[src/rtl/ram_sp_bist_pkg.sv]
// Shared BIST definitions for ram_sp_bist: March FSM states, background patterns
// and element direction helpers.
package ram_bist_pkg;

  typedef enum logic [2:0] {
    ST_IDLE = 3'd0,
    ST_M0   = 3'd1,
    ST_M1   = 3'd2,
    ST_M2   = 3'd3,
    ST_M3   = 3'd4,
    ST_DONE = 3'd5
  } bist_state_e;

  localparam logic DIR_UP   = 1'b0;
  localparam logic DIR_DOWN = 1'b1;
  localparam logic BG_ZERO  = 1'b0;
  localparam logic BG_ONE   = 1'b1;

  function automatic logic phaseDir(input bist_state_e s);
    return (s == ST_M2) ? DIR_DOWN : DIR_UP;
  endfunction

  // Background each element expects on its read; M0 never compares.
  function automatic logic expBg(input bist_state_e s);
    return (s == ST_M2) ? BG_ONE : BG_ZERO;
  endfunction

  function automatic logic wrBg(input bist_state_e s);
    return (s == ST_M1) ? BG_ONE : BG_ZERO;
  endfunction

endpackage

[src/rtl/ram_sp_bist_if.sv]
// Functional/test bus of ram_sp_bist: the controller side drives the master modport,
// the RAM uses the slave modport.
interface ram_sp_bist_if #(
  parameter int ADDR_W = 7,
  parameter int DATA_W = 16
);
  logic [ADDR_W-1:0] a;
  logic [DATA_W-1:0] din;
  logic [DATA_W-1:0] dout;
  logic              oe;
  logic              wr;
  logic              test_mode;
  logic              bist_start;
  logic              bist_busy;
  logic              bist_done;
  logic              bist_fail;
  logic [ADDR_W-1:0] bist_fail_addr;
  logic              parity_err;

  modport master (
    output a, din, oe, wr, test_mode, bist_start,
    input  dout, bist_busy, bist_done, bist_fail, bist_fail_addr, parity_err
  );

  modport slave (
    input  a, din, oe, wr, test_mode, bist_start,
    output dout, bist_busy, bist_done, bist_fail, bist_fail_addr, parity_err
  );
endinterface

[src/rtl/ram_sp_bist_core.sv]
// Storage array with a registered read port; RAM_PARITY_EN adds a stored parity bit
// and a registered read-parity check.
module ram_sp_core #(
  parameter int ADDR_W = 7,
  parameter int DATA_W = 16
) (
  input  logic              clk,
  input  logic              rst,
  input  logic [ADDR_W-1:0] i_addr,
  input  logic [DATA_W-1:0] i_wdata,
  input  logic              i_we,
  input  logic              i_re,
  input  logic              i_hold,
  output logic [DATA_W-1:0] o_rdata,
  output logic              o_parErr
);
  localparam int DEPTH = 1 << ADDR_W;
`ifdef RAM_PARITY_EN
  localparam int WORD_W = DATA_W + 1;
`else
  localparam int WORD_W = DATA_W;
`endif

  logic [WORD_W-1:0] r_mem [DEPTH];
  logic [WORD_W-1:0] w_wword;
  logic [WORD_W-1:0] w_rword;
  logic              w_rparErr;
  logic [DATA_W-1:0] r_rdata;
  logic              r_parErr;

`ifdef RAM_PARITY_EN
  assign w_wword   = {^i_wdata, i_wdata};
  assign w_rparErr = w_rword[DATA_W] != (^w_rword[DATA_W-1:0]);
`else
  assign w_wword   = i_wdata;
  assign w_rparErr = 1'b0;
`endif

  assign w_rword = r_mem[i_addr];

  // The array is deliberately left out of reset.
  always_ff @(posedge clk) begin
    if (i_we) r_mem[i_addr] <= w_wword;
  end

  always_ff @(posedge clk) begin
    if (rst) begin
      r_rdata  <= '0;
      r_parErr <= 1'b0;
    end else if (i_re) begin
      r_rdata  <= w_rword[DATA_W-1:0];
      r_parErr <= w_rparErr;
    end else if (!i_hold) begin
      r_rdata  <= '0;
      r_parErr <= 1'b0;
    end
  end

  assign o_rdata  = r_rdata;
  assign o_parErr = r_parErr;
endmodule

[src/rtl/ram_sp_bist.sv]
// Single-port RAM with test-mode bypass and a March BIST sharing the one port.
// Define RAM_PARITY_EN to store and check a parity bit per word.
module ram_sp_bist
  import ram_bist_pkg::*;
#(
  parameter int ADDR_W = 7,
  parameter int DATA_W = 16,
  parameter int DEPTH  = 1 << ADDR_W
) (
  input  logic         clk,
  input  logic         rst,
  ram_sp_bist_if.slave bus
);
  bist_state_e       r_state;
  bist_state_e       w_nextState;
  logic [ADDR_W-1:0] r_addr;
  logic [ADDR_W-1:0] r_failAddr;
  logic              r_phase;
  logic              r_fail;
  logic              w_busy;
  logic              w_done;
  logic              w_accept;
  logic              w_lastAddr;
  logic              w_stepDone;
  logic              w_cmpEn;
  logic              w_miscompare;
  logic              w_we;
  logic              w_re;
  logic              w_hold;
  logic [ADDR_W-1:0] w_coreAddr;
  logic [DATA_W-1:0] w_coreWdata;
  logic [DATA_W-1:0] w_expPat;
  logic [DATA_W-1:0] w_rdata;
  logic              w_parErr;

  always_ff @(posedge clk) begin
    if (rst) r_state <= ST_IDLE;
    else     r_state <= w_nextState;
  end

  // An element ends once its last address has finished its final sub-cycle.
  always_comb begin
    w_stepDone  = (r_state == ST_M0) || r_phase;
    w_lastAddr  = (phaseDir(r_state) == DIR_DOWN) ? (r_addr == '0)
                                                  : (r_addr == ADDR_W'(DEPTH - 1));
    w_nextState = r_state;
    case (r_state)
      ST_IDLE, ST_DONE: if (bus.bist_start) w_nextState = ST_M0;
      ST_M0:   if (w_lastAddr && w_stepDone) w_nextState = ST_M1;
      ST_M1:   if (w_lastAddr && w_stepDone) w_nextState = ST_M2;
      ST_M2:   if (w_lastAddr && w_stepDone) w_nextState = ST_M3;
      ST_M3:   if (w_lastAddr && w_stepDone) w_nextState = ST_DONE;
      default: w_nextState = ST_IDLE;
    endcase
  end

  always_comb begin
    w_busy   = (r_state == ST_M0) || (r_state == ST_M1) ||
               (r_state == ST_M2) || (r_state == ST_M3);
    w_done   = (r_state == ST_DONE);
    w_accept = bus.bist_start && !w_busy;
    w_expPat = {DATA_W{expBg(r_state)}};
    w_cmpEn  = w_busy && (r_state != ST_M0) && r_phase;
    if (w_busy) begin
      w_coreAddr  = r_addr;
      w_coreWdata = {DATA_W{wrBg(r_state)}};
      w_we        = (r_state == ST_M0) || (r_phase && (r_state != ST_M3));
      w_re        = (r_state != ST_M0) && !r_phase;
      w_hold      = 1'b0;
    end else begin
      w_coreAddr  = bus.a;
      w_coreWdata = bus.din;
      w_we        = bus.wr && !bus.test_mode;
      w_re        = bus.oe && !bus.wr;
      w_hold      = bus.wr;
    end
  end

  // Sub-cycle 0 reads, sub-cycle 1 compares and writes back; M0 only writes.
  always_ff @(posedge clk) begin
    if (rst || w_accept) begin
      r_addr  <= '0;
      r_phase <= 1'b0;
    end else if (w_busy) begin
      if (r_state != ST_M0) r_phase <= ~r_phase;
      if (w_stepDone) begin
        if (w_lastAddr)
          r_addr <= (r_state == ST_M1) ? {ADDR_W{1'b1}} : {ADDR_W{1'b0}};
        else if (phaseDir(r_state) == DIR_DOWN)
          r_addr <= r_addr - 1'b1;
        else
          r_addr <= r_addr + 1'b1;
      end
    end
  end

  assign w_miscompare = w_cmpEn && ((w_rdata != w_expPat) || w_parErr);

  always_ff @(posedge clk) begin
    if (rst || w_accept) begin
      r_fail     <= 1'b0;
      r_failAddr <= '0;
    end else if (w_miscompare) begin
      r_fail <= 1'b1;
      if (!r_fail) r_failAddr <= r_addr;
    end
  end

  ram_sp_core #(
    .ADDR_W(ADDR_W),
    .DATA_W(DATA_W)
  ) u_core (
    .clk      (clk),
    .rst      (rst),
    .i_addr   (w_coreAddr),
    .i_wdata  (w_coreWdata),
    .i_we     (w_we),
    .i_re     (w_re),
    .i_hold   (w_hold),
    .o_rdata  (w_rdata),
    .o_parErr (w_parErr)
  );

  assign bus.dout           = bus.test_mode ? bus.din : (w_busy ? '0 : w_rdata);
  assign bus.parity_err     = w_busy ? 1'b0 : w_parErr;
  assign bus.bist_busy      = w_busy;
  assign bus.bist_done      = w_done;
  assign bus.bist_fail      = r_fail;
  assign bus.bist_fail_addr = r_failAddr;
endmodule

[src/flat_wrapper.sv]
// flat-port wrapper written by rule: the top's interface ports become plain ports
module ram_sp_bist_flat import ram_bist_pkg::*;
#(
  parameter int ADDR_W = 7,
  parameter int DATA_W = 16,
  parameter int DEPTH  = 1 << ADDR_W
)
  (clk, rst, bus_a, bus_din, bus_oe, bus_wr, bus_test_mode, bus_bist_start, bus_dout, bus_bist_busy, bus_bist_done, bus_bist_fail, bus_bist_fail_addr, bus_parity_err);
  ram_sp_bist_if #(.ADDR_W(ADDR_W), .DATA_W(DATA_W)) bus_i ();
  input  logic clk;
  input  logic rst;
  input wire logic [$bits(bus_i.a)-1:0] bus_a;
  input wire logic [$bits(bus_i.din)-1:0] bus_din;
  input wire logic [$bits(bus_i.oe)-1:0] bus_oe;
  input wire logic [$bits(bus_i.wr)-1:0] bus_wr;
  input wire logic [$bits(bus_i.test_mode)-1:0] bus_test_mode;
  input wire logic [$bits(bus_i.bist_start)-1:0] bus_bist_start;
  output wire logic [$bits(bus_i.dout)-1:0] bus_dout;
  output wire logic [$bits(bus_i.bist_busy)-1:0] bus_bist_busy;
  output wire logic [$bits(bus_i.bist_done)-1:0] bus_bist_done;
  output wire logic [$bits(bus_i.bist_fail)-1:0] bus_bist_fail;
  output wire logic [$bits(bus_i.bist_fail_addr)-1:0] bus_bist_fail_addr;
  output wire logic [$bits(bus_i.parity_err)-1:0] bus_parity_err;
  assign bus_i.a = bus_a;
  assign bus_i.din = bus_din;
  assign bus_i.oe = bus_oe;
  assign bus_i.wr = bus_wr;
  assign bus_i.test_mode = bus_test_mode;
  assign bus_i.bist_start = bus_bist_start;
  assign bus_dout = bus_i.dout;
  assign bus_bist_busy = bus_i.bist_busy;
  assign bus_bist_done = bus_i.bist_done;
  assign bus_bist_fail = bus_i.bist_fail;
  assign bus_bist_fail_addr = bus_i.bist_fail_addr;
  assign bus_parity_err = bus_i.parity_err;
  ram_sp_bist #(.ADDR_W(ADDR_W), .DATA_W(DATA_W), .DEPTH(DEPTH)) u_core (.clk(clk), .rst(rst), .bus(bus_i));
endmodule
[config.mk]
export PLATFORM = ihp-sg13g2
export DESIGN_NAME = ram_sp_bist_flat
export DESIGN_NICKNAME = d
export VERILOG_FILES = /design/src/rtl/ram_sp_bist_pkg.sv /design/src/rtl/ram_sp_bist_if.sv /design/src/rtl/ram_sp_bist_core.sv /design/src/rtl/ram_sp_bist.sv /design/src/flat_wrapper.sv
export SDC_FILE = /design/constraint.sdc
export NUM_CORES = 2
export LEC_CHECK = 0
export ABC_CLOCK_PERIOD_IN_PS = 1800
export BUFFER_PORTS_ARGS = -buffer_cell sg13g2_buf_2
export CAP_MARGIN = 15
export CORE_AREA = 22 22 615 618
export CTS_CLUSTER_DIAMETER = 80
export CTS_CLUSTER_SIZE = 7
export DETAILED_ROUTE_END_ITERATION = 10
export DIE_AREA = 0 0 637 640
export GPL_TIMING_DRIVEN = 0
export PLACE_DENSITY = 0.71
export SETUP_SLACK_MARGIN = 0.4
export SLEW_MARGIN = 20
export SYNTH_ARGS = -nofsm -noshare
export SYNTH_HDL_FRONTEND = slang
export SYNTH_SLANG_ARGS = --single-unit
export TNS_END_PERCENT = 1
[constraint.sdc]
create_clock -name clk -period 1.8 [get_ports clk]
set_input_delay 0.09 -clock clk [delete_from_list [all_inputs] [get_ports clk]]
set_output_delay 0.09 -clock clk [all_outputs]
set_load 0.05 [all_outputs]
Word-level counts from Yosys, hierarchy flattened:

Memories as Yosys holds them, arrays and structs flattened.
Index checks and enable logic that the tools add are counted.

* output and inout bits: 27
* memories kept: 1
* register bits after elaboration: 35
* bits in writable memories: 2048

Memory list
* u_core.u_core.r_mem: words 128, width 16, rd ports 1, clocked after memory_dff 0, write ports 1, line ram_sp_bist_core.sv:24 `logic [WORD_W-1:0] r_mem [DEPTH];`

* equal/unequal tests: 15
* bitwise operators: 2
* add/subtract/negate cells: 2
* mux-type cells: 23
* reduce and logical (&&, ||, !) cells: 26

Operators by type and width (number)
* 2-to-1 mux 16 bit: 5
* 2-to-1 mux 7 bit: 4
* inequality test 16 bit: 1
* 2-to-1 mux 3 bit: 5
* case mux 3 bit (5 select lines): 1
* logical AND 1 bit: 9
* 2-to-1 mux 1 bit: 8
* inequality test 2 x 1 -> 1 bit, second input constant: 4
* adder 7 x 1 -> 7 bit, second input constant: 1
* equality test 7 bit, second input constant: 1
* logical NOT 7 bit: 1
* subtractor 7 x 1 -> 7 bit, second input constant: 1
* equality test 3 x 2 -> 1 bit, second input constant: 2
* equality test 3 bit, second input constant: 2
* logical OR 1 bit: 6
* AND reduction 2 bit: 3
* AND reduction 5 bit: 1
* logical NOT 1 bit: 4
* inequality test 2 bit, second input constant: 2
* equality test 3 x 1 -> 1 bit, second input constant: 1
* logical NOT 3 bit: 1
* inequality test 3 x 1 -> 1 bit, second input constant: 1
* inequality test 3 bit, second input constant: 1
* inverter 1 bit: 2
* OR reduction 2 bit: 1

Depth between registers and ports, before layout:

* depth after elaboration: 8
* depth in mapped cells: 18
* gate-level depth less buffers: 10

Modules after synthesis:

Synthesis repeated with hierarchy kept, for this count alone.

* cells, all modules: 7381
* area, all modules: 183285.6 um2

Modules (own cells, without submodules)
* ram_sp_core: area an instance 179903.7 um2, cells each 7109, times used 1
* ram_sp_bist: area an instance 3381.9 um2, cells each 272, times used 1

Least setup slack after synthesis:

OpenSTA, ideal clock, no wires.

* kind: register -> register
* start: register u_core.r_state[1]
* end: register u_core.u_core.r_rdata[15] (netlist: u_core.u_core.o_rdata[15])
* data required time: 1.665 ns
* slack: -0.071 ns
* stages on the path, launching flop included: 17
* data arrival time: 1.736 ns
* cells stage by stage: dfrbpq_1 > buf_16 > o21ai_1 > buf_8 > nand2_2 > buf_8 > inv_8 > buf_16 > o21ai_1 > buf_8 > buf_16 > a22oi_1 > nand4_1 > a221oi_1 > and4_1 > and4_1 > a221oi_1

* longest elaborated chain between the ends: 7

RTL lines
* start: declaration: line ram_sp_bist.sv:14 `bist_state_e r_state;`
* start signal: assignment: line ram_sp_bist.sv:38 `else r_state <= w_nextState;`
* equality test 3 x 1 -> 1 bit or equality test 3 x 2 -> 1 bit (tied branches): line ram_sp_bist.sv:58 `w_busy = (r_state == ST_M0) || (r_state == ST_M1) ||`
* logical OR 1 bit (2 in a row): line ram_sp_bist.sv:58
* logical OR 1 bit (*): line ram_sp_bist.sv:59 `(r_state == ST_M2) || (r_state == ST_M3);`
* named net bus_bist_busy: line flat_wrapper.sv:19 `output wire logic [$bits(bus_i.bist_busy)-1:0] bus_bist_busy;`
* 2-to-1 mux 7 bit: line ram_sp_bist.sv:64 `if (w_busy) begin`
* memory (128 x 16 bit)
* 2-to-1 mux 16 bit: line ram_sp_bist_core.sv:50 `end else if (i_re) begin`
* end signal: assignment: line ram_sp_bist_core.sv:51 `r_rdata <= w_rword[DATA_W-1:0];`
* end: declaration: line ram_sp_bist_core.sv:28 `logic [DATA_W-1:0] r_rdata;`

The timed path passes the listed nets; every way through them passes the cells marked *.
A chain may end at the register's enable or synchronous reset.

Worst setup path in the final report:

* start: register u_core.r_state[1]
* end: register u_core.u_core.r_rdata[3] (netlist: u_core.u_core.o_rdata[3])

* longest elaborated chain between the ends: 7

RTL lines (line)
* equality test 3 x 1 -> 1 bit or equality test 3 x 2 -> 1 bit (tied branches): ram_sp_bist.sv:58
* logical OR 1 bit (2 in a row): ram_sp_bist.sv:58
* logical OR 1 bit: ram_sp_bist.sv:59
* 2-to-1 mux 7 bit: ram_sp_bist.sv:64
* memory (128 x 16 bit)
* 2-to-1 mux 16 bit: ram_sp_bist_core.sv:50

Parallel ways exist; a longest one is shown, timed or not.

==> results.toml <==
[run_status]
status = "finished, violations left"
violations = "fanout limit, setup timing"

[place]
dpl.cell_count = 12500
dpl_cell_area_um2 = 197500
gp_congestion = 0.7263
port_buffers = 49
place_hpwl_um = 655800

[cts]
tritoncts.num_buffers = 380
clk_pin_slew_ns = 0.03
clock_path_buffers = 4
clock-root-buffer = "sg13g2_buf_16"
worst_skew_pair.late_latency_ns = 0.49
ctsHtreeMaxLevel = 6
cts.sinks = 2083
cts_tree = "built"

[synth]
netlist_top_cells_count = "sg13g2_dfrbpq_1, sg13g2_nand2_1, sg13g2_o21ai_1"
syn-cell-area_um2 = 175000
ys_warn_count = 1
yosysUniqueCellTypes = 38
ys.flop_type = "sg13g2_dfrbpq_1"
post_synth.cell_area_avg_um2 = 18.49
dominant_cells_by_area_after_synthesis = "sg13g2_dfrbpq_1, sg13g2_o21ai_1, sg13g2_nand2_1"
synth_seq_cells = 2083
seq_area_frac_synth = 0.5831
post_synth_inst_count = 9466
synth_top_area_frac = 0.5831
synth_largest_area_cell = "sg13g2_dfrbpq_1"
library_cell_with_the_highest_instance_count_after_synthesis = "sg13g2_dfrbpq_1"

[drt]
drt-wirelength-per-cell_um = 65.01
vias = 105400
dr.first_iter.drc_count = 18830
post-route-drc-count = 0
detailedRoute.firstPassIterationCount = 8
metal3_length_um = 343000
route.antenna.remaining_nets = 0
detail_route.vias_per_cell = 7.938
routed_wirelength_um = 863100
route.layer.metal2.wl_um = 268200
route.metal4.wl_um = 197900

[sta]
final.setup_skew_ns = 0.02417
timing_worst_slew_pin_value_ns = 1.144
report.final.hold_viol_count = 0
relative_slew_slack = 0.5439
rsz0062_at_grt = "yes"
whs_ns = 0.1099
final-max-slew-violation-count = 0
drv_fanout = 18
max_clock_freq_ghz = 0.2828
timing.final.crit_period_ns = 3.536
fin_setup_tns_ns = -1612.10
final_min_period_over_clock_period = 1.964
worst_slack_ns = -1.736
finalSetupViolCount = 2097

[min_path]
worstHoldPathCells = 5
hold_path_end = "u_core.u_core.r_mem[11][2]$_DFFE_PP_"
worst_hold_path_type = "in2reg"
min-delay-start = "bus_din[2]"

[global_routing]
grt_pass1_vias = 88750
grt_max_degree = 17
grtUsageTotal = 0.2607
grt_first_pass_wirelength_um = 1075000
grt_remaining_overflow = 0
grt_antenna_before_repair = 37

[floorplan]
chipWidth_um = 637
die_outline_area_um2 = 407700
io_pins = 56
die_h_um = 640
tap_cells = 0
core.rowCount = 157
core_area_um2 = 351800
starting_density_of_the_core = 0.4975

[layout]
post_route_cells_drive_above_1_share = 0.1549
fin_area_um2 = 231500
final_core_utilization = 0.6579
number_of_standard_cells_in_the_layout_taps_in_and_fillers_out = 13280
filler_cell_count_in_the_final_layout = 15770
num-nets-final = 13200
multiInputGateArea_um2 = 56020
layout.area.seq_um2 = 102000
area_delta_synth_final_pct = 32.24

[setup_path]
critPathKind = "reg2reg"
critical_path_start_type = "flip-flop"
critPathRequiredTime_ns = 2.15
setup.worst_path.end_class = "flip-flop"
critPathArrivalTime_ns = 3.89
reg2reg_depth = 20
critical_path.max_fanout = 8
reg2reg_setup_slack_ns = -1.74
rr_endpoint = "u_core.u_core.o_rdata[3]$_SDFFE_PP0P_"
worstReg2RegStart = "u_core.r_state[1]$_SDFFE_PP0P_"

[pwr]
power.ir.vdd_worst_mv = 27.38
cellPowerDensity_nw_per_um2 = 806.1
cellLeakagePower_nw = 9697

[run]
max-cap-violations = 0
[through the flow]
stage / setup slack (ns) / total power, mW
3_5_place_dp: -3.743 / 126.6
4_1_cts: -1.470 / 179.1
3_3_place_gp: -1.560 / 120.3
5_1_grt: -1.597 / 186.4
2_1_floorplan: 0.01366 / 101.3
6_report: -1.736 / 186.6
[cell type report]
cell class                 count  share of cell area
buffer                      1146             0.08847
multi-input combinational   6214              0.2421
antenna                       84            0.001975
clock inverter                 5           0.0001333
tie                         2084             0.06535
clock buffer                 402             0.07869
sequential                  2083              0.4409
inverter                      21           0.0005566
timing repair buffer        1238             0.08188
[critical path, stage by stage (launching register included)]
cell and delay (ns):
sg13g2_dfrbpq_2 0.20, sg13g2_buf_16 0.08, sg13g2_buf_16 0.07, sg13g2_o21ai_1 0.13, sg13g2_buf_8 0.12, sg13g2_nand2_2 0.05
sg13g2_buf_8 0.09, sg13g2_inv_8 0.03, sg13g2_buf_1 0.07, sg13g2_o21ai_1 0.08, sg13g2_buf_4 0.11, sg13g2_buf_8 0.09
sg13g2_buf_4 0.18, sg13g2_buf_2 0.27, sg13g2_buf_4 0.25, sg13g2_a22oi_1 0.15, sg13g2_nand4_1 0.45, sg13g2_a22oi_1 0.46
sg13g2_nand4_1 0.29, sg13g2_nor2_2 0.14, sg13g2_a22oi_1 0.08
[flip-flops by register name, indices dropped and copies added (netlist names)]
signal	count
u_core.bus.bist_fail_addr	7
u_core.bus.bist_fail	1
u_core.u_core.r_mem	2048
u_core.u_core.o_rdata	16
u_core.r_state	3
u_core.r_addr	7
u_core.r_phase	1
[worst max path at each step]
| stage | startpoint | end | slack (ns) | cells past startpoint |
|---|---|---|---|---|
| finish | u_core.r_state[1]$_SDFFE_PP0P_ | u_core.u_core.o_rdata[3]$_SDFFE_PP0P_ | -1.74 | 20 |
| global route | u_core.r_state[0]$_SDFFE_PP0P_ | u_core.u_core.o_rdata[13]$_SDFFE_PP0P_ | -1.60 | 23 |
| CTS | u_core.r_state[1]$_SDFFE_PP0P_ | u_core.u_core.o_rdata[7]$_SDFFE_PP0P_ | -1.47 | 23 |
| global placement | u_core.r_state[2]$_SDFFE_PP0P_ | u_core.u_core.r_mem[119][10]$_DFFE_PP_ | -1.56 | 10 |
| floorplan | u_core.r_state[0]$_SDFFE_PP0P_ | u_core.u_core.o_rdata[15]$_SDFFE_PP0P_ | 0.01 | 16 |
| detailed placement | u_core.r_state[0]$_SDFFE_PP0P_ | u_core.u_core.o_rdata[8]$_SDFFE_PP0P_ | -3.74 | 22 |
[timing repair]
item,CTS,global route
setup endpoints to repair,2101,2101
pin swaps,248,141
setup buffers,222,61
resized for setup,1113,552
hold buffers,6,1
hold endpoints to repair,35,2
[report_power, final]
group | internal (mW) | switching (mW)
clock | 32.4 | 16.3
combinational | 15.4 | 36.6
sequential | 80.7 | 5.08
total | 129 | 58.0
[routing by layer]
layer	vias to the layer above	GRT usage	part of all wire
Metal3	13170	0.4033	0.40
Metal2	48670	0.4930	0.31
Metal4	3132	0.1337	0.23
Metal1	40420	-	-
Metal5	-	0.03072	0.062
[cell usage in the layout, fill, tap and decap left out, types with 8 or more instances in the layout]
cell type and count:
sg13g2_inv_1 22, sg13g2_a221oi_1 57, sg13g2_and4_1 23, sg13g2_buf_1 818, sg13g2_buf_4 592, sg13g2_tiehi 2083
sg13g2_nand3_1 53, sg13g2_nor2_1 438, sg13g2_nor2_2 9, sg13g2_buf_8 434, sg13g2_a22oi_1 994, sg13g2_and3_1 16
sg13g2_nor3_1 9, sg13g2_nand2_1 1870, sg13g2_a21o_1 26, sg13g2_a21oi_1 457, sg13g2_nor2b_1 11, sg13g2_nand4_1 222
sg13g2_nor2b_2 8, sg13g2_nand2_2 38, sg13g2_dfrbpq_1 2081, sg13g2_antennanp 84, sg13g2_or2_1 16, sg13g2_buf_16 669
sg13g2_mux2_1 78, sg13g2_nand2b_1 18, sg13g2_a21oi_2 8, sg13g2_and2_1 67, sg13g2_buf_2 266, sg13g2_o21ai_1 1767
[logic make-up (layout without fill, tap and decap cells)]
group,after synthesis,after routing,synth area share
XOR/XNOR,2,2,0.0001659
buffers and inverters,1167,2812,0.09830
other,2,2168,0.00008295
multiplexers,79,79,0.008305
flip-flops,2083,2083,0.5831
AO/OA/AOI/OAI,3309,3309,0.1840
AND/OR/NAND/NOR,2824,2824,0.1260
Note: power is estimated with default switching activity, not from simulation.
